===== config.mk =====
export PLATFORM = asap7
export DESIGN_NAME = result_uart_tx
export DESIGN_NICKNAME = d
export VERILOG_FILES = /design/src/rtl/result_uart_tx.sv
export SDC_FILE = /design/constraint.sdc
export NUM_CORES = 1
export LEC_CHECK = 0
export BUFFER_PORTS_ARGS = -buffer_cell BUFx2_ASAP7_75t_R
export CAP_MARGIN = 30
export CORE_MARGIN = 1.2
export CORE_UTILIZATION = 48
export CORNER = BC
export DETAILED_ROUTE_END_ITERATION = 12
export PLACE_DENSITY_LB_ADDON = 0.3
export SLEW_MARGIN = 10
export SYNTH_ARGS = -nofsm -noshare
export SYNTH_HDL_FRONTEND = slang
export SYNTH_SLANG_ARGS = --single-unit

===== constraint.sdc =====
# times in ps, capacitances in fF
create_clock -name CLOCK_50 -period 460 [get_ports CLOCK_50]
set_input_delay 46 -clock CLOCK_50 [delete_from_list [all_inputs] [get_ports CLOCK_50]]
set_output_delay 46 -clock CLOCK_50 [all_outputs]
set_load 3 [all_outputs]

===== src/rtl/result_uart_tx.sv =====
// FIFO-buffered 8N1 serial reporter for {flags, result} snapshots.
// Define RESULT_TX_CHECKSUM_EN to append an XOR checksum byte (B5) to every frame.
module result_uart_tx #(
    parameter int CLKS_PER_BIT = 434,
    parameter int FIFO_DEPTH   = 2
) (
    input  logic        CLOCK_50,
    input  logic        reset,
    input  logic        result_valid,
    input  logic [31:0] result_in,
    input  logic [3:0]  flags_in,
    output logic        uart_txd,
    output logic        busy,
    output logic        overflow
);

    localparam int          AW        = $clog2(FIFO_DEPTH);
    localparam logic [15:0] BAUD_LAST = 16'(CLKS_PER_BIT - 1);
    localparam logic [AW:0] PTR_ONE   = (AW + 1)'(1);
`ifdef RESULT_TX_CHECKSUM_EN
    localparam int          NUM_BYTES = 6;
`else
    localparam int          NUM_BYTES = 5;
`endif
    localparam logic [2:0]  LAST_BYTE = 3'(NUM_BYTES - 1);

    typedef enum logic [1:0] {
        ST_IDLE,
        ST_START,
        ST_DATA,
        ST_STOP
    } state_t;

    state_t      state_q, state_d;
    logic [15:0] baud_q, baud_d;
    logic [2:0]  bit_idx_q, bit_idx_d;
    logic [2:0]  byte_idx_q, byte_idx_d;
    logic [7:0]  shift_q, shift_d;
    logic [35:0] rec_q, rec_d;
    logic        txd_q, txd_d;
    logic        overflow_q, overflow_d;
    logic [AW:0] wr_ptr_q, wr_ptr_d;
    logic [AW:0] rd_ptr_q, rd_ptr_d;

    logic [35:0] mem_q [0:FIFO_DEPTH-1];

    logic        fifo_empty;
    logic        fifo_full;
    logic        pop;
    logic        push;
    logic        baud_done;
    logic [35:0] head;
    logic [2:0]  next_idx;
    logic [7:0]  frame_byte [0:7];

    // Pointers carry one extra wrap bit so full and empty can be told apart.
    assign fifo_empty = (wr_ptr_q == rd_ptr_q);
    assign fifo_full  = (wr_ptr_q[AW] != rd_ptr_q[AW]) &&
                        (wr_ptr_q[AW-1:0] == rd_ptr_q[AW-1:0]);
    assign pop        = (state_q == ST_IDLE) && !fifo_empty;
    assign push       = result_valid && (!fifo_full || pop);
    assign head       = mem_q[rd_ptr_q[AW-1:0]];
    assign baud_done  = (baud_q == BAUD_LAST);
    assign next_idx   = byte_idx_q + 3'd1;

    assign frame_byte[0] = {4'hA, rec_q[35:32]};

    genvar gi;
    generate
        for (gi = 0; gi < 4; gi++) begin : g_result_bytes
            assign frame_byte[gi+1] = rec_q[31-8*gi -: 8];
        end
`ifdef RESULT_TX_CHECKSUM_EN
        assign frame_byte[5] = frame_byte[0] ^ frame_byte[1] ^ frame_byte[2] ^
                               frame_byte[3] ^ frame_byte[4];
`endif
        for (gi = NUM_BYTES; gi < 8; gi++) begin : g_unused_bytes
            assign frame_byte[gi] = 8'h00;
        end
    endgenerate

    always_comb begin
        state_d    = state_q;
        baud_d     = baud_q;
        bit_idx_d  = bit_idx_q;
        byte_idx_d = byte_idx_q;
        shift_d    = shift_q;
        rec_d      = rec_q;
        overflow_d = overflow_q;
        wr_ptr_d   = wr_ptr_q;
        rd_ptr_d   = rd_ptr_q;

        if (push) begin
            wr_ptr_d = wr_ptr_q + PTR_ONE;
        end
        if (pop) begin
            rd_ptr_d = rd_ptr_q + PTR_ONE;
        end
        if (result_valid && fifo_full && !pop) begin
            overflow_d = 1'b1;
        end

        case (state_q)
            ST_IDLE: begin
                if (pop) begin
                    rec_d      = head;
                    shift_d    = {4'hA, head[35:32]};
                    byte_idx_d = 3'd0;
                    baud_d     = 16'd0;
                    state_d    = ST_START;
                end
            end
            ST_START: begin
                if (baud_done) begin
                    baud_d    = 16'd0;
                    bit_idx_d = 3'd0;
                    state_d   = ST_DATA;
                end else begin
                    baud_d = baud_q + 16'd1;
                end
            end
            ST_DATA: begin
                if (baud_done) begin
                    baud_d  = 16'd0;
                    shift_d = shift_q >> 1;
                    if (bit_idx_q == 3'd7) begin
                        state_d = ST_STOP;
                    end else begin
                        bit_idx_d = bit_idx_q + 3'd1;
                    end
                end else begin
                    baud_d = baud_q + 16'd1;
                end
            end
            ST_STOP: begin
                if (baud_done) begin
                    baud_d = 16'd0;
                    if (byte_idx_q == LAST_BYTE) begin
                        state_d = ST_IDLE;
                    end else begin
                        byte_idx_d = next_idx;
                        shift_d    = frame_byte[next_idx];
                        state_d    = ST_START;
                    end
                end else begin
                    baud_d = baud_q + 16'd1;
                end
            end
            default: begin
                state_d = ST_IDLE;
            end
        endcase

        // The line level is derived from the next state so the pin is a plain flop.
        case (state_d)
            ST_START: txd_d = 1'b0;
            ST_DATA:  txd_d = shift_d[0];
            default:  txd_d = 1'b1;
        endcase
    end

    always_ff @(posedge CLOCK_50) begin
        if (reset) begin
            state_q    <= ST_IDLE;
            baud_q     <= 16'd0;
            bit_idx_q  <= 3'd0;
            byte_idx_q <= 3'd0;
            shift_q    <= 8'd0;
            rec_q      <= 36'd0;
            txd_q      <= 1'b1;
            overflow_q <= 1'b0;
            wr_ptr_q   <= '0;
            rd_ptr_q   <= '0;
        end else begin
            state_q    <= state_d;
            baud_q     <= baud_d;
            bit_idx_q  <= bit_idx_d;
            byte_idx_q <= byte_idx_d;
            shift_q    <= shift_d;
            rec_q      <= rec_d;
            txd_q      <= txd_d;
            overflow_q <= overflow_d;
            wr_ptr_q   <= wr_ptr_d;
            rd_ptr_q   <= rd_ptr_d;
        end
    end

    always_ff @(posedge CLOCK_50) begin
        if (!reset && push) begin
            mem_q[wr_ptr_q[AW-1:0]] <= {flags_in, result_in};
        end
    end

    assign uart_txd = txd_q;
    assign busy     = (state_q != ST_IDLE) || !fifo_empty;
    assign overflow = overflow_q;

endmodule


==> results of run 1 <==
state kept, by name (all words and copies together), names as in the netlist, named ones only:
signal and flops:
mem_q 72, rec_q 36, baud_q 16, shift_q 8, bit_idx_q 3, byte_idx_q 3, rd_ptr_q 2, state_q 2
wr_ptr_q 2, overflow 1, uart_txd 1
how the worst max path moves through the flow:
stage / startpoint / slack [ps] / cells after the start / to
global route: state_q[1]$_SDFF_PP0_ / 161 / 7 / mem_q[0][19]$_DFFE_PP_
global placement: state_q[1]$_SDFF_PP0_ / 181 / 7 / mem_q[0][28]$_DFFE_PP_
floorplan: baud_q[1]$_SDFFE_PP0P_ / 232 / 6 / baud_q[15]$_SDFFE_PP0P_
CTS: state_q[1]$_SDFF_PP0_ / 182 / 7 / mem_q[1][7]$_DFFE_PP_
finish: state_q[1]$_SDFF_PP0_ / 162 / 7 / mem_q[0][19]$_DFFE_PP_
detailed placement: state_q[1]$_SDFF_PP0_ / 175 / 7 / mem_q[0][21]$_DFFE_PP_
power by group through the flow:
stage          clock [W]  combinational (W)  sequential, W
3_5_place_dp           0           0.000692       0.000841
4_1_cts         0.000543           0.000702       0.000827
3_3_place_gp           0           0.000687       0.000840
2_1_floorplan          0           0.000645       0.000831
6_report        0.000538           0.000703       0.000827
5_1_grt         0.000559           0.000741       0.000835
worst min-delay path, stage by stage:
cell and delay, ps:
BUFx2 10, BUFx2 13, AO21x1 14
logic make-up (layout without fill, tap and decap cells):
| family | Yosys count | in the layout | synth area share |
|---|---|---|---|
| XOR/XNOR | 9 | 9 | 0.0148 |
| flip-flops | 147 | 147 | 0.438 |
| buffers and inverters | 108 | 175 | 0.0643 |
| AND/OR/NAND/NOR | 226 | 226 | 0.207 |
| AO/OA/AOI/OAI | 237 | 237 | 0.275 |
metal layers:
layer | global-route usage | vias to the layer above | wire [um]
M2 | 0.187 | 3489 | 749
M4 | 0.0194 | 46 | 108
M6 | 0 | 0 | 0
M3 | 0.147 | 278 | 824
M7 | 0 | - | 0
M5 | 0.0268 | 0 | 51
M1 | - | 2614 | -
stage by stage:
step	setup WS, ps	std cells
floorplan	232	727
global placement	181	830
detailed placement	175	830
CTS	182	892
global route	161	898
finish	162	898
cell usage after synthesis, drive strengths merged:
master	instances	share of area
AO211	1	0.0024
OA211	54	0.064
AO21	100	0.089
AND3	15	0.013
XOR2	3	0.0049
INV	59	0.026
NAND3	2	0.0033
OAI21	7	0.0084
OA21	20	0.021
OR3	12	0.011
AOI211	35	0.063
AND2	17	0.015
DFFHQN	147	0.44
AO221	5	0.0075
AND5	1	0.0012
NOR2	84	0.075
OR2	41	0.037
OR4	5	0.0052
BUF	49	0.038
OR5	3	0.0037
NAND2	35	0.031
AO31	1	0.0024
AO32	4	0.0048
AND4	11	0.011
AO22	2	0.0027
AOI21	8	0.0095
XNOR2	6	0.0098
area by class of cell:
class | count | area [sq um] | area share
Inverter | 59 | 2.58 | 0.0235
Clock inverter | 3 | 0.248 | 0.00226
Tap cell | 104 | 3.03 | 0.0277
Timing Repair Buffer | 85 | 6.60 | 0.0602
Multi-Input combinational cell | 472 | 48.6 | 0.443
Clock buffer | 28 | 5.72 | 0.0521
Sequential cell | 147 | 42.9 | 0.391
==> reports/metrics.csv, run 1 <==
metric;value;unit
post-CTS resize count;0;
Hold Path End;mem_q[1][12]$_DFFE_PP_;
worst rel slew slack;0.415;
hold_sp;result_in[12];
Initial DRC Count;199;
first-pass GRT wire length;2870;um
Post-Synthesis Cell Area;97.8;sq um
Max Slew Vio Count;0;
sequential power share;0.400;
DR pass1 iterations;4;
clock share of power;0.260;
CP max FO;37;
CTS sink cnt;147;
CP arrival;350;ps
yosys warns;1;
final worst path period share;0.647;
Final Hold Viols;0;
status;finished clean;
row cnt;52;
clk buf depth;2;
Filler cells;1006;
commonest non-fill, non-tap cell in the layout;DFFHQNx1;
Post-DP HPWL;1140;um
share of layout cells above drive strength 1;0.327;
Worst Setup Start Kind;flop;
GRT Resource Usage Total;0.0779;
Die ar.;278;sq um
slowest CP cell;DFFHQNx1;
post-route ant nets;0;
Sw Ratio;0.304;
Critical Path RT;512;ps
later-pin clock latency in the skew report;62;ps
Pwr per Cell Area;18900;mW/mm^2
leakage power;65.6;nW
n_diodes;0;
via count;6427;
height of the chip;16.7;um
reg-to-reg critical path endpoint;mem_q[0][19]$_DFFE_PP_;
Reg-to-Reg Start;state_q[1]$_SDFF_PP0_;
total negative slack;0;ps
Cell Chain, Critical Path;NAND2x1, AO31x2, NOR2x1, AND2x2, BUFx6f, NOR2x1, AO21x1;
Core Util, Final;0.550;
Max rail drop VDD;6600;uV
fin crit period;298;ps
Max Freq;3360;MHz
synthesized flop and latch total;147;
Hold Path Depth;3;
Final Setup Violations;0;
crit path buf inv count;1;
R2R depth;7;
Placed Area;101;sq um
WL/cell;1.93;um
area of the core;199;sq um
most frequent cells in the layout;147 x DFFHQNx1, 100 x AO21x1, 84 x NOR2x1;
max_cap viols;0;
vias in the first global route;5978;
number of vias per cell;7.16;
area grow syn2layout;12.2;%
Finished Cell Area;110;sq um
Tightest Pin Transition;187;ps
clk_skew;3.46;ps
Syn Nets;766;
DRC viols;0;
register area share after synthesis;0.438;
H-tree depth;4;
Worst path max stage delay;55;ps
# IOs;42;
P_sw;0.000628;W
# Post-CTS Setup Buffers;0;
DIE WIDTH;16.7;um
DRT Wirelength;1730;um
R2R Setup Slk;162;ps
hold_ws;9.39;ps
total gr overflow;0;
Post-CTS Hold Fix Bufs;31;
Tightest Hold Check Type;in2reg;
Num CTS Buffers;17;
Mapped Cells;727;
Crit Path Category;reg2reg;
Comb pwr share;0.340;
largest net degree at the start of global routing;51;
root buffer cell;BUFx4;
Final Power;0.00207;W
clock-pin slew of the registers on the worst-case setup and hold paths;12;ps
Avg Cell Area, Syn;0.134;sq um
design internal power;0.00144;W
Final #Nets;821;
Crit path max-delay family;simple AND/OR/NAND/NOR gates;
CTS tree;done;
RSZ-0062 raised after global routing;false;
Worst setup EP type;flop;
IO buf count;41;
Distinct cells, synth;30;
Initial Utilization;0.490;
GPL Wtd Cong;0.552;
Critical Path Most Common Cell;NOR2x1;
(Power assumes the default switching activity.)
==> run 2, diff against run 1 <==
==> constraint.sdc (replaced) <==
# times in ps, capacitances in fF
create_clock -name CLOCK_50 -period 281 [get_ports CLOCK_50]
set_input_delay 28.1 -clock CLOCK_50 [delete_from_list [all_inputs] [get_ports CLOCK_50]]
set_output_delay 28.1 -clock CLOCK_50 [all_outputs]
set_load 3 [all_outputs]
==> run 2 against run 1 <==
- clock skew is 0.90 ps higher
- die area stayed put
- count of clock-buffer cells in the layout down 6
- global-route usage is 0.23 points higher
==> reports/metrics.csv, run 2 (synthesized netlist as in run 1, its figures left out) <==
metric;value;unit
# IOs;42;
clk buf depth;2;
design internal power;0.00229;W
largest net degree at the start of global routing;34;
crit path buf inv count;2;
FF+latch area;42.9;sq um
Finished Cell Area;112;sq um
Crit Path Category;reg2out;
share of layout cells above drive strength 1;0.364;
placed cells;841;
Filler cells;939;
Die ar.;278;sq um
Crit path max-delay family;simple AND/OR/NAND/NOR gates;
R2R Setup Slk;40;ps
Num CTS Buffers;17;
worst rel slew slack;0.755;
Initial DRC Count;179;
status;finished clean;
n_diodes;0;
Critical Path RT;253;ps
CTS sink cnt;147;
CP max FO;9;
DRT Wirelength;1770;um
later-pin clock latency in the skew report;63;ps
GRT Resource Usage Total;0.0802;
Hold Path Depth;3;
Reg-to-Reg Start;baud_q[1]$_SDFFE_PP0P_;
row cnt;52;
number of vias per cell;7.00;
Final #Nets;869;
total gr overflow;0;
Worst setup EP type;output pin;
post-route ant nets;0;
Hold Path End;baud_q[1]$_SDFFE_PP0P_;
DR pass1 iterations;4;
final worst path period share;0.887;
clock-pin slew of the registers on the worst-case setup and hold paths;13;ps
Pwr per Cell Area;29700;mW/mm^2
CP arrival;221;ps
Sw Ratio;0.313;
max reg flops;72;
Cell Chain, Critical Path;NAND2x1, OR3x1, BUFx3, BUFx2;
leakage power;67.2;nW
Core Util, Final;0.564;
M2 wire length;739;um
area grow syn2layout;14.9;%
Max Freq;4010;MHz
IO buf count;41;
top sig layer;M5;
height of the chip;16.7;um
most frequent cells in the layout;147 x DFFHQNx1, 115 x BUFx2, 100 x AO21x1;
Final Setup Violations;0;
Finished Layout Cells;943;
P_sw;0.00104;W
# Post-CTS Setup Buffers;0;
max_cap viols;0;
H-tree depth;4;
slowest CP cell;DFFHQNx1;
hold_sp;reset;
Worst Setup Start Kind;flop;
area of the core;199;sq um
Initial Utilization;0.490;
multi-input logic area;48.6;sq um
Tightest Pin Transition;78.2;ps
Comb pwr share;0.353;
root buffer cell;BUFx4;
Max rail drop VDD;8590;uV
Tightest Hold Check Type;in2reg;
Max Slew Vio Count;0;
WL/cell;1.88;um
Post-CTS Hold Fix Bufs;74;
first-pass GRT wire length;2970;um
Placed Area;102;sq um
DIE WIDTH;16.7;um
post-CTS resize count;0;
total negative slack;0;ps
GPL Wtd Cong;0.546;
M3 wire len;866;um
vias in the first global route;6426;
CTS tree;done;
clk_skew;4.36;ps
DRC viols;0;
R2R depth;5;
RSZ-0062 raised after global routing;false;
commonest non-fill, non-tap cell in the layout;DFFHQNx1;
Post-DP HPWL;1200;um
clock share of power;0.238;
M4 routed WL;114;um
fin crit period;249;ps
via count;6604;
Final Hold Viols;0;
Worst path max stage delay;57;ps
reg-to-reg critical path endpoint;baud_q[15]$_SDFFE_PP0P_;
sequential power share;0.409;
run 2: how the worst max path moves through the flow:
stage | end | slack [ps] | cells past startpoint | from
after floorplan | baud_q[15]$_SDFFE_PP0P_ | 53 | 6 | baud_q[1]$_SDFFE_PP0P_
after global placement | baud_q[15]$_SDFFE_PP0P_ | 45 | 5 | baud_q[1]$_SDFFE_PP0P_
after detailed placement | baud_q[15]$_SDFFE_PP0P_ | 42 | 5 | baud_q[1]$_SDFFE_PP0P_
after CTS | busy | 32 | 4 | state_q[1]$_SDFF_PP0_
after global routing | busy | 24 | 4 | state_q[1]$_SDFF_PP0_
final | busy | 32 | 4 | state_q[1]$_SDFF_PP0_
run 2: stage by stage:
stage | hold WS, ps | power [W] | setup slack, ps
6_report | 2.16 | 0.00333 | 31.8
5_1_grt | 0.0685 | 0.00344 | 23.9
4_1_cts | 1.46 | 0.00334 | 32.4
3_5_place_dp | 34.6 | 0.00254 | 41.8
3_3_place_gp | 34.6 | 0.00253 | 45.5
2_1_floorplan | 31.2 | 0.00242 | 53.2
run 2: worst register-to-register path: stages, from the launching register on:
cell,delay (ps)
DFFHQNx1,48
OR3x1,41
OR5x2,54
OR5x1,48
OR4x1,31
NAND2x1,9
run 2: layout make-up:
cell class	count	area share
clock buffer	22	0.0419
clock inverter	6	0.00441
inverter	59	0.0230
multi-input combinational	472	0.433
sequential	147	0.381
tap	104	0.0270
timing repair buffer	133	0.0897
run 2: layer usage:
metal,vias to the layer above,GRT usage
M1,2707,-
M2,3562,0.182
M3,281,0.160
M4,54,0.0230
M5,0,0.0258
M6,0,0
M7,-,0
run 2: power groups by stage:
stage / combinational, W / clock, W / sequential (W)
global placement: 0.00114 / 0 / 0.00138
global route: 0.00124 / 0.000824 / 0.00138
detailed placement: 0.00115 / 0 / 0.00139
floorplan: 0.00106 / 0 / 0.00136
CTS: 0.00118 / 0.000800 / 0.00136
finish: 0.00118 / 0.000792 / 0.00136
==> run 3, diff against run 2 <==
==> constraint.sdc (replaced) <==
# times in ps, capacitances in fF
create_clock -name CLOCK_50 -period 250 [get_ports CLOCK_50]
set_input_delay 25 -clock CLOCK_50 [delete_from_list [all_inputs] [get_ports CLOCK_50]]
set_output_delay 25 -clock CLOCK_50 [all_outputs]
set_load 3 [all_outputs]
==> run 3 against run 2 <==
- via count is 4.5% higher
- die area stayed put
- critical path depth stayed put
- global-route usage is 0.31 points higher
- count of clock-buffer cells in the layout is 6 higher
- core utilization is 3.6 points higher
- sequential share of layout area is 2.3 points lower
- combinational power is 19% higher
- final cell count is 8.3% higher
- wire length is 5.8% higher
- total power is 21% higher
- critical endpoint unchanged
==> reports/metrics.csv, run 3 (synthesized netlist as in run 1, its figures left out) <==
metric;value;unit
status;finished clean;
post-route ant nets;0;
# IOs;42;
clock-pin slew of the registers on the worst-case setup and hold paths;12;ps
largest net degree at the start of global routing;48;
GRT Resource Usage Total;0.0833;
CTS tree;done;
max reg flops;72;
clk buf depth;2;
Final Hold Viols;0;
Initial Utilization;0.490;
hold_ws;2.45;ps
Placed Area;103;sq um
later-pin clock latency in the skew report;63;ps
max_cap viols;0;
DRT Wirelength;1880;um
area of the core;199;sq um
number of vias per cell;6.76;
Worst setup EP type;output pin;
via count;6898;
area grow syn2layout;22.3;%
worst rel slew slack;0.704;
Initial DRC Count;168;
Post-DP HPWL;1230;um
IO buf count;41;
Final Setup Violations;0;
DIE WIDTH;16.7;um
row cnt;52;
H-tree depth;4;
Worst Setup Start Kind;flop;
post-CTS resize count;0;
DRC viols;0;
Critical Path RT;225;ps
share of layout cells above drive strength 1;0.418;
total negative slack;0;ps
Tightest Hold Check Type;in2reg;
most frequent cells in the layout;184 x BUFx2, 147 x DFFHQNx1, 100 x AO21x1;
Die ar.;278;sq um
Max rail drop VDD;10600;uV
Max Slew Vio Count;0;
leakage power;72.7;nW
vias in the first global route;6554;
total gr overflow;0;
Filler cells;931;
clk_skew;4.83;ps
DR pass1 iterations;3;
Final #Nets;943;
commonest non-fill, non-tap cell in the layout;BUFx2;
final worst path period share;0.947;
CP max FO;9;
RSZ-0062 raised after global routing;false;
CP arrival;212;ps
first-pass GRT wire length;3040;um
WL/cell;1.84;um
Num CTS Buffers;17;
n_diodes;0;
Finished Cell Area;120;sq um
Max Freq;4220;MHz
root buffer cell;BUFx4;
Tightest Pin Transition;94.7;ps
Pwr per Cell Area;33700;mW/mm^2
CTS sink cnt;147;
GPL Wtd Cong;0.579;
height of the chip;16.7;um
fin crit period;237;ps
Crit Path Category;reg2out;
[run 3: cell count changes in the layout (fill, tap and decap cells not counted), sizes merged]
cell     delta
BUF        +80
INV         -3
CKINVDC     +1
[run 3: power breakdown]
| part | internal (W) | leakage, nW | switching [W] |
|---|---|---|---|
| clock | 0.000708 | 6.29 | 0.000374 |
| sequential | 0.00134 | 23.4 | 0.000189 |
| combinational | 0.000756 | 43.1 | 0.000658 |
| total | 0.00281 | 72.7 | 0.00122 |
[run 3: layout make-up]
| class | instances | area (sq um) | area share |
|---|---|---|---|
| Clock buffer | 28 | 6.15 | 0.0515 |
| Clock inverter | 4 | 0.642 | 0.00536 |
| Inverter | 59 | 2.58 | 0.0216 |
| Multi-Input combinational cell | 472 | 48.6 | 0.406 |
| Sequential cell | 147 | 42.9 | 0.358 |
| Tap cell | 104 | 3.03 | 0.0254 |
| Timing Repair Buffer | 207 | 15.7 | 0.131 |
[run 3: worst max-delay path, stage by stage (launching register included)]
cell      delay, ps
DFFHQNx1         53
NAND2x1          25
OR3x1            30
BUFx3            20
BUFx2            19
[run 3: what timing repair did]
| action | CTS | global route |
|---|---|---|
| setup buffers | 0 | 0 |
| hold endpoints to repair | 75 | 10 |
| hold buffers | 132 | 8 |
[run 3: worst paths after layout]
check | from | to | slack [ps] | cells past startpoint
worst max-delay path | state_q[0]$_SDFF_PP0_ | busy | 13 | 4
worst min-delay path | flags_in[2] | mem_q[1][34]$_DFFE_PP_ | 2 | 5
worst max register to register | state_q[0]$_SDFF_PP0_ | mem_q[0][23]$_DFFE_PP_ | 13 | 8
worst min register to register | mem_q[1][32]$_DFFE_PP_ | mem_q[1][32]$_DFFE_PP_ | 35 | 1
[run 3: through the flow]
stage | total power (W) | util | cells | worst slack, ps
floorplan | 0.00271 | - | 727 | 22.2
global placement | 0.00285 | 0.514 | 849 | 25.8
detailed placement | 0.00286 | 0.514 | 849 | 21.1
CTS | 0.00403 | 0.597 | 1013 | 11.2
global route | 0.00415 | 0.600 | 1021 | 3.31
finish | 0.00403 | 0.600 | 1021 | 13.2
[run 3: routing by layer]
metal | share of wire | GRT usage | wire length, um | vias up
M1 | - | - | - | 2859
M2 | 0.42 | 0.192 | 780 | 3732
M3 | 0.49 | 0.165 | 920 | 262
M4 | 0.066 | 0.0203 | 123 | 45
M5 | 0.027 | 0.0277 | 50 | 0
M6 | 0 | 0 | 0 | 0
M7 | 0 | 0 | 0 | -
